$ cat src/rtl/gray2bin_pipe.sv
// gray2bin_pipe: Gray-coded pointer receiver. Optional resynchroniser, segmented
// Gray-to-binary conversion pipeline, multi-bit transition detection and
// output-valid / output-changed indication.
module gray2bin_pipe #(
    parameter int unsigned WIDTH       = 8,
    parameter int unsigned SYNC_STAGES = 2,
    parameter int unsigned PIPE_STAGES = 2
) (
    input  logic             sys_clk,
    input  logic             sys_rst_n,
    input  logic [WIDTH-1:0] addr_gray,
    input  logic             err_clr,
    output logic [WIDTH-1:0] addr,
    output logic             addr_vld,
    output logic             addr_chg,
    output logic             multi_bit_err,
    output logic             err_sticky
);

    localparam int unsigned SEG   = (WIDTH + PIPE_STAGES - 1) / PIPE_STAGES;
    localparam int unsigned LAT   = SYNC_STAGES + PIPE_STAGES;
    localparam int unsigned CNT_W = $clog2(LAT + 1);
    localparam int          W_I   = int'(WIDTH);
    localparam int          SEG_I = int'(SEG);

    localparam logic [CNT_W-1:0] LAT_CNT  = CNT_W'(LAT);
    localparam logic [CNT_W-1:0] SYNC_CNT = CNT_W'(SYNC_STAGES);
    localparam logic [CNT_W-1:0] CNT_ONE  = CNT_W'(1);
    localparam logic [WIDTH-1:0] W_ONE    = WIDTH'(1);

    // Segment k owns bits [seg_hi(k):seg_lo(k)], MSB first; the last one takes the remainder.
    function automatic int seg_hi(input int k);
        return W_I - 1 - k * SEG_I;
    endfunction

    function automatic int seg_lo(input int k);
        int lo;
        lo = W_I - (k + 1) * SEG_I;
        return (lo < 0) ? 0 : lo;
    endfunction

    logic [WIDTH-1:0] gray_s;

    if (SYNC_STAGES == 0) begin : g_nosync
        assign gray_s = addr_gray;
    end else begin : g_sync
        logic [WIDTH-1:0] sync_q [SYNC_STAGES];

        // Resynchronising flop chain for the incoming Gray pointer.
        always_ff @(posedge sys_clk or negedge sys_rst_n) begin
            if (!sys_rst_n) begin
                for (int i = 0; i < SYNC_STAGES; i++) sync_q[i] <= '0;
            end else begin
                sync_q[0] <= addr_gray;
                for (int i = 1; i < SYNC_STAGES; i++) sync_q[i] <= sync_q[i-1];
            end
        end

        assign gray_s = sync_q[SYNC_STAGES-1];
    end

    logic [CNT_W-1:0] cnt_q;
    logic [WIDTH-1:0] gray_prev_q;
    logic [WIDTH-1:0] gray_diff;
    logic             err_raw;

    // Compare stage: more than one bit set in the diff means x & (x-1) is non-zero.
    // Until gray_prev holds a real sample (count <= SYNC_STAGES) no error is raised.
    always_comb begin
        gray_diff = gray_s ^ gray_prev_q;
        err_raw   = (cnt_q > SYNC_CNT) && ((gray_diff & (gray_diff - W_ONE)) != '0);
    end

    // Fill counter (saturates at LAT) and previous-sample register.
    always_ff @(posedge sys_clk or negedge sys_rst_n) begin
        if (!sys_rst_n) begin
            cnt_q       <= '0;
            gray_prev_q <= '0;
        end else begin
            gray_prev_q <= gray_s;
            if (cnt_q != LAT_CNT) cnt_q <= cnt_q + CNT_ONE;
        end
    end

    logic [WIDTH-1:0]       stage_in [PIPE_STAGES];
    logic [WIDTH-1:0]       pipe_d   [PIPE_STAGES];
    logic [WIDTH-1:0]       pipe_q   [PIPE_STAGES];
    logic [PIPE_STAGES-1:0] err_in;
    logic [PIPE_STAGES-1:0] err_q;

    // Stage inputs: stage 0 takes the compare-stage sample, later stages the previous register.
    always_comb begin
        stage_in[0] = gray_s;
        err_in[0]   = err_raw;
        for (int k = 1; k < PIPE_STAGES; k++) begin
            stage_in[k] = pipe_q[k-1];
            err_in[k]   = err_q[k-1];
        end
    end

    // Per-stage conversion: bits above the segment are already binary, bits below still Gray;
    // the segment's top bit chains off the registered boundary bit from the previous stage.
    always_comb begin
        for (int k = 0; k < PIPE_STAGES; k++) begin
            pipe_d[k] = stage_in[k];
            for (int i = W_I - 2; i >= 0; i--) begin
                if (i >= seg_lo(k) && i <= seg_hi(k)) begin
                    pipe_d[k][i] = pipe_d[k][i+1] ^ stage_in[k][i];
                end
            end
        end
    end

    // Conversion pipeline registers; the error flag travels with its sample.
    always_ff @(posedge sys_clk or negedge sys_rst_n) begin
        if (!sys_rst_n) begin
            for (int k = 0; k < PIPE_STAGES; k++) pipe_q[k] <= '0;
            err_q <= '0;
        end else begin
            for (int k = 0; k < PIPE_STAGES; k++) pipe_q[k] <= pipe_d[k];
            err_q <= err_in;
        end
    end

    assign addr          = pipe_q[PIPE_STAGES-1];
    assign multi_bit_err = err_q[PIPE_STAGES-1];
    assign addr_vld      = (cnt_q == LAT_CNT);

    logic [WIDTH-1:0] addr_q;
    logic             vld_q;
    logic             chg_q;
    logic             sticky_q;

    // Change pulse (suppressed on the first valid cycle) and sticky error; set beats clear.
    always_ff @(posedge sys_clk or negedge sys_rst_n) begin
        if (!sys_rst_n) begin
            addr_q   <= '0;
            vld_q    <= 1'b0;
            chg_q    <= 1'b0;
            sticky_q <= 1'b0;
        end else begin
            addr_q <= addr;
            vld_q  <= addr_vld;
            chg_q  <= addr_vld && vld_q && (addr != addr_q);
            if (multi_bit_err) begin
                sticky_q <= 1'b1;
            end else if (err_clr) begin
                sticky_q <= 1'b0;
            end
        end
    end

    assign addr_chg   = chg_q;
    assign err_sticky = sticky_q;

endmodule

$ cat config.mk
export PLATFORM = ihp-sg13g2
export DESIGN_NAME = gray2bin_pipe
export DESIGN_NICKNAME = d
export VERILOG_FILES = /design/src/rtl/gray2bin_pipe.sv
export SDC_FILE = /design/constraint.sdc
export NUM_CORES = 1
export LEC_CHECK = 0
export BUFFER_PORTS_ARGS = -buffer_cell sg13g2_buf_2
export CORE_ASPECT_RATIO = 1.1
export CORE_MARGIN = 22
export CORE_UTILIZATION = 38
export CTS_BUF_LIST = sg13g2_buf_8 sg13g2_buf_16
export CTS_CLUSTER_SIZE = 8
export DETAILED_ROUTE_END_ITERATION = 12
export GPL_ROUTABILITY_DRIVEN = 1
export PLACE_DENSITY_LB_ADDON = 0.2
export SLEW_MARGIN = 20
export SYNTH_ARGS = -nofsm -noshare
export SYNTH_HDL_FRONTEND = slang
export SYNTH_SLANG_ARGS = --single-unit
$ cat constraint.sdc
create_clock -name sys_clk -period 1.5 [get_ports sys_clk]
set_input_delay 0.075 -clock sys_clk [delete_from_list [all_inputs] [get_ports sys_clk]]
set_output_delay 0.075 -clock sys_clk [all_outputs]
set_load 0.1 [all_outputs]
==> impl_metrics.json, run 1 <==
{
  "maxCapViolCount": 0,
  "grt_usage": 0.03096,
  "dpl_cell_area_mm2": 0.003357,
  "hpwl_um": 2597,
  "die_w_um": 130,
  "die_y_um": 138.6,
  "syn_area_mm2": 0.003092,
  "finalPower_uw": 3125,
  "area_growth_syn_to_layout_pct": 20.54,
  "cts.path.max_buffers": 2,
  "synth_top_area_frac": 0.8081,
  "status": "finished, final reports clean",
  "cts_setup_buffers": 0,
  "htreeDepth": 3,
  "worst_hold_path_type": "input pin to asynchronous set/reset pin",
  "crit_buf_inv": 0,
  "critPathRequiredTime_ns": 1.55,
  "final_util": 0.4781,
  "final_common_cell": "dfrbpq_1",
  "coreArea_mm2": 0.007795,
  "finClkSkew_ns": 0.002286,
  "synthDistinctLibCells": 16,
  "cp_data_arrival_time_ns": 1.01,
  "synth_seq_cells": 51,
  "synth_area_leader_cell": "dfrbpq_1",
  "drive_gt1_frac": 0.2171,
  "ys_top_cells_by_area": "dfrbpq_1, xor2_1, xnor2_1",
  "fin_setup_tns_ns": 0,
  "wl_metal4_um": 38,
  "vias_per_cell": 5.191,
  "min_period_over_period": 0.6422,
  "cts_tree": "built",
  "avgSynthCellArea_um2": 30.92,
  "fillers": 431,
  "grt_overflow": 0,
  "vias": 789,
  "design_area_mm2": 0.003727,
  "root_buffer": "buf_8",
  "postRouteAntennaNets": 0,
  "crit_path_top_delay_cell": "dfrbpq_1",
  "hold_viol_final": 0,
  "power.density_mw_per_mm2": 838.6,
  "n_antenna_cell": 0,
  "critPathMaxFanout": 4,
  "initial_utilization": 0.3966,
  "clock-sinks": 51,
  "grt_setup_unrepaired": "no",
  "p_leak_uw": 0.2799,
  "syn_inst": 100,
  "cp_cell_sequence": "xor2_1 -> nor4_2 -> nand3_1 -> a221oi_1 -> a21oi_1",
  "synth_warnings": 1,
  "fin_nets": 160,
  "slowest_delay_ns": 0.20,
  "fp-row-count": 24,
  "setup_viol": 0,
  "synth_seq_area_share": 0.8081,
  "mostFrequentLayoutCells": "dfrbpq_1, xor2_1, buf_2",
  "finalWorstSetupSlack_ns": 0.5367,
  "wl_um": 3569,
  "grt_pass1_vias": 878,
  "crit_type": "flop to flop",
  "grt_antenna_before_repair": 0,
  "crit_family": "simple AND/OR/NAND/NOR gates",
  "fin_crit_ns": 0.9633,
  "tap_cells": 0,
  "critPathLaunchType": "flop",
  "place_ws_ns": 0.5337,
  "drv_slew": 0,
  "grt_pass1_wl_um": 5767,
  "wl_per_cell_um": 23.48,
  "worstMarginPinSlew_ns": 0.2156,
  "grt_max_degree": 9,
  "timing.fmax_ghz": 1.038,
  "max-vdd-ir-drop_v": 0.003408,
  "clk_latency_ns": 0.17,
  "clk_pin_slew_ns": 0.03,
  "metal2_length_um": 2013,
  "route.metal3.wl_um": 1518,
  "port-buffer-count": 22,
  "maxSlewHeadroom": 0.9140,
  "drtIter0Drc": 38,
  "io_pins": 23,
  "gp_congestion": 0.5007,
  "cts_made_buffers": 9,
  "cp-end-kind": "flop",
  "drc": 0,
  "drv_fanout": 0,
  "die-area_mm2": 0.01802,
  "first_pass_iters": 3,
  "syn_nets": 111
}
[layout make-up]
| class | instances | area, µm² | share of cell area |
|---|---|---|---|
| repair buffers | 38 | 388.3 | 0.1042 |
| clock inverters | 5 | 27.22 | 0.007303 |
| clock buffers | 9 | 212.3 | 0.05696 |
| flip-flops and latches | 51 | 2498 | 0.6704 |
| multi-input cells | 47 | 589.7 | 0.1582 |
| inverters | 2 | 10.89 | 0.002921 |
[worst paths after layout]
path / start / to / slack, ns / cells after the start
setup / recovery: pipe_q[9]$_DFF_PN0_ / err_q[0]$_DFF_PN0_ / 0.54 / 5
hold / removal: sys_rst_n / g_sync.sync_q[15]$_DFF_PN0_ / 0.11 / 1
setup reg to reg: pipe_q[9]$_DFF_PN0_ / err_q[0]$_DFF_PN0_ / 0.54 / 5
hold reg to reg: pipe_d[6]$_DFF_PN0_ / addr[6]$_DFF_PN0_ / 0.19 / 0
max in group asynchronous: sys_rst_n / pipe_q[8]$_DFF_PN0_ / 0.90 / 3
min in group sys_clk: err_clr / err_sticky$_DFFE_PN0P_ / 0.11 / 3
[synthesized netlist by cell type]
cell type and n:
nor2_1 3, dfrbpq_1 51, nand2_1 3, nor3_1 2, nor4_1 2, xor2_1 22
or2_1 1, inv_1 2, a21oi_1 3, o21ai_1 2, and2_1 1, a221oi_1 1
nor4_2 1, a21o_1 1, xnor2_1 4, nand3_1 1
[metrics by stage]
step / hold slack (ns) / std cells
3_5_place_dp: 0.1661 / 130
5_1_grt: 0.09718 / 152
4_1_cts: 0.09841 / 152
3_3_place_gp: 0.1661 / 130
2_1_floorplan: 0.1072 / 100
6_report: 0.1053 / 152
[sequential cells by signal, summed over array words and instances, names as in the netlist]
name / flops
cnt_q: 3
vld_q: 1
addr_chg: 1
addr: 8
g_sync.sync_q: 8
err_q: 2
pipe_q: 4
pipe_d: 3
gray_prev_q: 4
err_sticky: 1
addr_q: 8
gray_s: 8
[what timing repair did]
| item | CTS | global route |
|---|---|---|
| resized for setup | 0 | 0 |
| endpoints found under the hold margin | 8 | 0 |
| hold buffers | 8 | 0 |
[kinds of logic after synthesis]
logic type,count (synthesis),synth area share
buffers and inverters,2,0.003521
flip-flops,51,0.8081
AND/OR/NAND/NOR,14,0.04284
AO/OA/AOI/OAI,7,0.02347
XOR/XNOR,26,0.1221
[power by group]
group	internal [µW]	switching (µW)
registers	1960	47.5
clock network	451	309
logic	109	249
[per-layer routing]
layer	vias up	GRT usage	share of wire
Metal5	-	0	0
Metal4	0	0	0.011
Metal3	2	0.04654	0.43
Metal1	471	-	-
Metal2	316	0.08185	0.56
No activity file was read; power rests on OpenSTA's default activity.
==> run 2, diff against run 1 <==
- clock period: 1.5 -> 0.88 ns (I/O delays scaled with it)
==> run 2 against run 1 <==
  * The run now ends with setup timing unresolved
  * Register-to-register slack got worse by 0.59 ns
  * Count of clock-buffer cells in the layout did not move
  * Utilization rose by 1.4 points
  * Sequential power rose by 70%
  * First-iteration DRC count fell by 50%
  * Worst hold slack got worse by 0.026 ns
  * Die area did not move
  * Clock skew fell by 0.00093 ns
  * Highest routed layer unchanged
  * Total power rose by 72%
  * Cell count rose by 6.6%
  * Via count rose by 7.6%
  * Largest cell class unchanged
  * Combinational power rose by 80%
==> impl_metrics.json, run 2 (synthesized netlist as in run 1, its figures left out) <==
{
  "root_buffer": "buf_8",
  "wl_per_cell_um": 23.67,
  "tap_cells": 0,
  "port-buffer-count": 22,
  "drive_gt1_frac": 0.2716,
  "die-area_mm2": 0.01802,
  "drc": 0,
  "finalWorstSetupSlack_ns": -0.05545,
  "maxSlewHeadroom": 0.9121,
  "grt_pass1_wl_um": 6105,
  "clk_latency_ns": 0.17,
  "cp-end-kind": "flop",
  "multi_input_area_um2": 589.7,
  "endpoint": "err_q[0]$_DFF_PN0_",
  "vias": 849,
  "p_switching_uw": 1044,
  "cts_setup_buffers": 0,
  "timing.fmax_ghz": 1.069,
  "fin_crit_ns": 0.9355,
  "grt_overflow": 0,
  "first_pass_iters": 4,
  "share_comb_of_total_power": 0.120,
  "grt_max_degree": 9,
  "htreeDepth": 3,
  "design_area_mm2": 0.003839,
  "use_metal3": 0.05002,
  "cts_made_buffers": 9,
  "status": "finished, violations left",
  "initial_utilization": 0.3966,
  "cts.path.max_buffers": 2,
  "grt_setup_unrepaired": "yes",
  "busiest_layer": "Metal2",
  "use_metal2": 0.08908,
  "die_y_um": 138.6,
  "metal4_usage": 0,
  "finClkSkew_ns": 0.001360,
  "dpl_cell_area_mm2": 0.003455,
  "slowest_delay_ns": 0.18,
  "gp_congestion": 0.5027,
  "crit_type": "flop to flop",
  "min_period_over_period": 1.063,
  "hpwl_um": 2860,
  "coreArea_mm2": 0.007795,
  "crit_start": "gray_s[1]$_DFF_PN0_",
  "r2r_end": "err_q[0]$_DFF_PN0_",
  "die_w_um": 130,
  "drv_fanout": 0,
  "vias_per_cell": 5.241,
  "final_util": 0.4926,
  "violations": "setup timing",
  "final_common_cell": "dfrbpq_1",
  "setup_viol": 1,
  "fillers": 416,
  "p_leak_uw": 0.2761,
  "fp-row-count": 24,
  "reg2reg_from": "gray_s[1]$_DFF_PN0_",
  "critPathMaxFanout": 2,
  "drtIter0Drc": 19,
  "hold_viol_final": 0,
  "drv_slew": 0,
  "worstMarginPinSlew_ns": 0.2203,
  "clk_pin_slew_ns": 0.03,
  "fin_nets": 170,
  "critPathRequiredTime_ns": 0.93,
  "cp_data_arrival_time_ns": 0.99,
  "wl_um": 3835,
  "maxCapViolCount": 0,
  "r2r_slack_ns": -0.06,
  "crit_path_top_delay_cell": "dfrbpq_2",
  "swShare": 0.1948,
  "grt_usage": 0.03351,
  "cts_tree": "built",
  "postRouteAntennaNets": 0,
  "mostFrequentLayoutCells": "dfrbpq_1, buf_2, xor2_1",
  "io_pins": 23,
  "ff2ff_path_depth": 5,
  "power.clock.fraction": 0.242,
  "max-vdd-ir-drop_v": 0.004478,
  "power.density_mw_per_mm2": 1396,
  "worst_hold_path_type": "input pin to flop",
  "cp_cell_sequence": "xor2_1 -> nor4_2 -> nand3_1 -> a221oi_1 -> a21oi_1",
  "critPathLaunchType": "flop",
  "area_growth_syn_to_layout_pct": 24.18,
  "clock-sinks": 51,
  "grt_pass1_vias": 924,
  "regArea_mm2": 0.002511,
  "grt_antenna_before_repair": 0,
  "n_antenna_cell": 0,
  "power.internal_uw": 4317,
  "seqPwrFrac": 0.638
}
==> run 2: how the worst min path moves through the flow <==
| stage | start | to | slack, ns | cells after the start |
|---|---|---|---|---|
| 2_1_floorplan | addr_gray[2] | g_sync.sync_q[10]$_DFF_PN0_ | 0.08 | 0 |
| 3_3_place_gp | addr_gray[7] | g_sync.sync_q[15]$_DFF_PN0_ | 0.14 | 1 |
| 3_5_place_dp | addr_gray[4] | g_sync.sync_q[12]$_DFF_PN0_ | 0.13 | 1 |
| 4_1_cts | err_clr | err_sticky$_DFFE_PN0P_ | 0.07 | 3 |
| 5_1_grt | err_clr | err_sticky$_DFFE_PN0P_ | 0.07 | 3 |
| 6_report | err_clr | err_sticky$_DFFE_PN0P_ | 0.08 | 3 |
==> run 2: power by group through the flow <==
| stage | clock network, µW | registers, µW | logic, µW |
|---|---|---|---|
| after global placement | 0 | 3440 | 620 |
| after CTS | 1340 | 3420 | 656 |
| final | 1300 | 3420 | 644 |
| after detailed placement | 0 | 3450 | 632 |
| after global routing | 1420 | 3440 | 683 |
| after floorplan | 0 | 3730 | 158 |
==> run 2: layout make-up <==
class                           count  share of cell area
Clock buffer                        9             0.05529
Clock inverter                      5            0.007089
Inverter                            2            0.003308
Multi-Input combinational cell     47              0.1536
Sequential cell                    51              0.6541
Timing Repair Buffer               48              0.1267
==> run 2: repair_timing <==
item                                    in CTS  in global routing
pin swaps                                    4                  4
resized for setup                            1                  5
gates cloned                                 0                  0
endpoints found under the setup margin       2                  4
hold endpoints to repair                     8                  0
hold buffers                                 8                  0
==> run 2: routing by layer <==
metal / vias to the layer above / wire [µm]
Metal1: 491 / -
Metal2: 350 / 2204
Metal3: 8 / 1595
Metal4: 0 / 35
Metal5: - / 0
==> run 2: worst max-delay path, delay by kind of cell, from the launching register on <==
kind	cells	cell delay (ns)
xor+xnor	1	0.12
compound gates	2	0.21
flops	1	0.18
simple gates	2	0.30
==> run 2: through the flow <==
| step | hold WS (ns) | instances | power [µW] | setup WS (ns) | TNS (ns) |
|---|---|---|---|---|---|
| global route | 0.06922 | 162 | 5538 | -0.1118 | -0.2467 |
| floorplan | 0.07623 | 100 | 3888 | -0.1831 | -0.4211 |
| global placement | 0.1355 | 140 | 4060 | -0.01202 | -0.01789 |
| detailed placement | 0.1350 | 140 | 4078 | -0.05234 | -0.06248 |
| CTS | 0.07081 | 162 | 5423 | -0.06442 | -0.08509 |
| finish | 0.07923 | 162 | 5361 | -0.05545 | -0.05545 |
==> run 3, diff against run 2 <==
- CORE_ASPECT_RATIO: 1.1 -> 1.5
==> run 3 against run 2 <==
  * The run still ends with setup timing unresolved
  * Via count rose by 3.8%
  * Non-clock buffer count is 7 higher
  * Count of clock-buffer cells in the layout unchanged
  * Utilization shrank 0.78 points
  * Worst hold slack hardly changed
  * Clock power is essentially flat
  * Critical endpoint unchanged
  * Flip-flop and latch count is the same
==> impl_metrics.json, run 3 (synthesized netlist as in run 1, its figures left out) <==
{
  "wl_um": 3987,
  "fin_nets": 177,
  "ff2ff_path_depth": 5,
  "critPathMaxFanout": 3,
  "clock-sinks": 51,
  "regArea_mm2": 0.002511,
  "finalWorstSetupSlack_ns": -0.01897,
  "reg2reg_from": "gray_s[0]$_DFF_PN0_",
  "metal2_length_um": 2509,
  "die-area_mm2": 0.01817,
  "cts.path.max_buffers": 2,
  "grt_usage": 0.03487,
  "maxSlewHeadroom": 0.9134,
  "timing.fmax_ghz": 1.112,
  "min_period_over_period": 1.022,
  "io_pins": 23,
  "finalPower_uw": 5384,
  "die_y_um": 154.5,
  "drc": 0,
  "critPathLaunchType": "flop",
  "root_buffer": "buf_8",
  "fillers": 450,
  "place_ws_ns": -0.04202,
  "top_layer": "Metal4",
  "route.metal3.wl_um": 1461,
  "cp_data_arrival_time_ns": 0.95,
  "critPathRequiredTime_ns": 0.93,
  "tap_cells": 0,
  "cts_tree": "built",
  "wl_per_cell_um": 23.59,
  "cts_made_buffers": 9,
  "fp-row-count": 29,
  "finClkSkew_ns": 0.001307,
  "mostFrequentLayoutCells": "dfrbpq_1, buf_2, xor2_1",
  "drtIter0Drc": 33,
  "initial_utilization": 0.3840,
  "status": "finished, violations left",
  "wl_metal4_um": 15,
  "vias": 881,
  "crit_type": "flop to flop",
  "grt_pass1_vias": 958,
  "final_util": 0.4848,
  "worstMarginPinSlew_ns": 0.2171,
  "drive_gt1_frac": 0.2840,
  "n_antenna_cell": 0,
  "port-buffer-count": 22,
  "power.density_mw_per_mm2": 1380,
  "postRouteAntennaNets": 0,
  "grt_overflow": 0,
  "violations": "setup timing",
  "area_growth_syn_to_layout_pct": 26.23,
  "maxCapViolCount": 0,
  "drv_slew": 0,
  "clk_pin_slew_ns": 0.03,
  "worst_hold_path_type": "input pin to flop",
  "hpwl_um": 3004,
  "grt_setup_unrepaired": "yes",
  "gp_congestion": 0.5120,
  "holdPathStages": 3,
  "drv_fanout": 0,
  "htreeDepth": 3,
  "max-vdd-ir-drop_v": 0.006888,
  "grt_antenna_before_repair": 0,
  "setup_viol": 2,
  "die_w_um": 117.7,
  "min_to": "err_sticky$_DFFE_PN0P_",
  "grt_pass1_wl_um": 6278,
  "fin_crit_ns": 0.8990,
  "vias_per_cell": 5.213,
  "r2r_slack_ns": -0.02,
  "cp-end-kind": "flop",
  "clk_latency_ns": 0.17,
  "multi_input_area_um2": 596.9,
  "p_leak_uw": 0.2855,
  "hold_viol_final": 0,
  "final_common_cell": "dfrbpq_1",
  "worstHoldStart": "err_clr",
  "first_pass_iters": 4,
  "r2r_end": "err_q[0]$_DFF_PN0_",
  "grt_max_degree": 9,
  "coreArea_mm2": 0.008050
}
run 3: cell count changes in the layout (fill, tap and decap cells not counted), sizes merged:
cell | before | now
buf | 49 | 56
run 3: cell type report:
type / count / share of cell area
sequential: 51 / 0.6434
clock buffer: 9 / 0.05439
multi-input combinational: 47 / 0.1530
inverter: 2 / 0.003254
timing repair buffer: 55 / 0.1390
clock inverter: 5 / 0.006974
run 3: how the worst max path moves through the flow:
stage | to | startpoint | cells past startpoint
3_5_place_dp | err_q[0]$_DFF_PN0_ | pipe_q[9]$_DFF_PN0_ | 6
2_1_floorplan | addr_chg$_DFF_PN0_ | cnt_q[2]$_DFFE_PN0P_ | 4
4_1_cts | err_q[0]$_DFF_PN0_ | pipe_q[11]$_DFF_PN0_ | 5
5_1_grt | addr[0]$_DFF_PN0_ | pipe_q[11]$_DFF_PN0_ | 4
6_report | err_q[0]$_DFF_PN0_ | gray_s[0]$_DFF_PN0_ | 5
3_3_place_gp | addr[0]$_DFF_PN0_ | pipe_q[11]$_DFF_PN0_ | 4
run 3: power by group:
part           switching (µW)  total [µW]  internal (µW)
clock network             532        1300            769
logic                     445         659            214
registers                79.2        3420           3350
total                    1060        5380           4330
run 3: repair_timing:
| item | in CTS | in global routing |
|---|---|---|
| setup endpoints to repair | 2 | 4 |
| pin swaps | 5 | 9 |
| setup buffers | 1 | 5 |
| hold buffers | 8 | 0 |
| endpoints found under the hold margin | 8 | 0 |
| gates resized for setup | 2 | 6 |
run 3: worst max-delay path, cell delays in order, from the launching register on:
cell and delay (ns):
dfrbpq_2 0.19, xor2_1 0.12, nor4_2 0.17, nand3_1 0.10, a221oi_1 0.15, a21oi_1 0.05
run 3: through the flow:
| stage | TNS [ns] | cell area (µm²) | hold WS [ns] | std cells |
|---|---|---|---|---|
| final | -0.03730 | 3903 | 0.07958 | 169 |
| after CTS | -0.07294 | 3854 | 0.07208 | 165 |
| after global placement | -0.03382 | 3473 | 0.1354 | 142 |
| after floorplan | -0.4211 | 3106 | 0.07623 | 100 |
| after global routing | -0.1977 | 3903 | 0.08312 | 169 |
| after detailed placement | -0.07518 | 3473 | 0.1354 | 142 |
run 3: metal layers:
metal | vias to the layer above | track usage
Metal3 | 8 | 0.04543
Metal2 | 365 | 0.1017
Metal5 | - | 0
Metal4 | 0 | 0
Metal1 | 508 | -
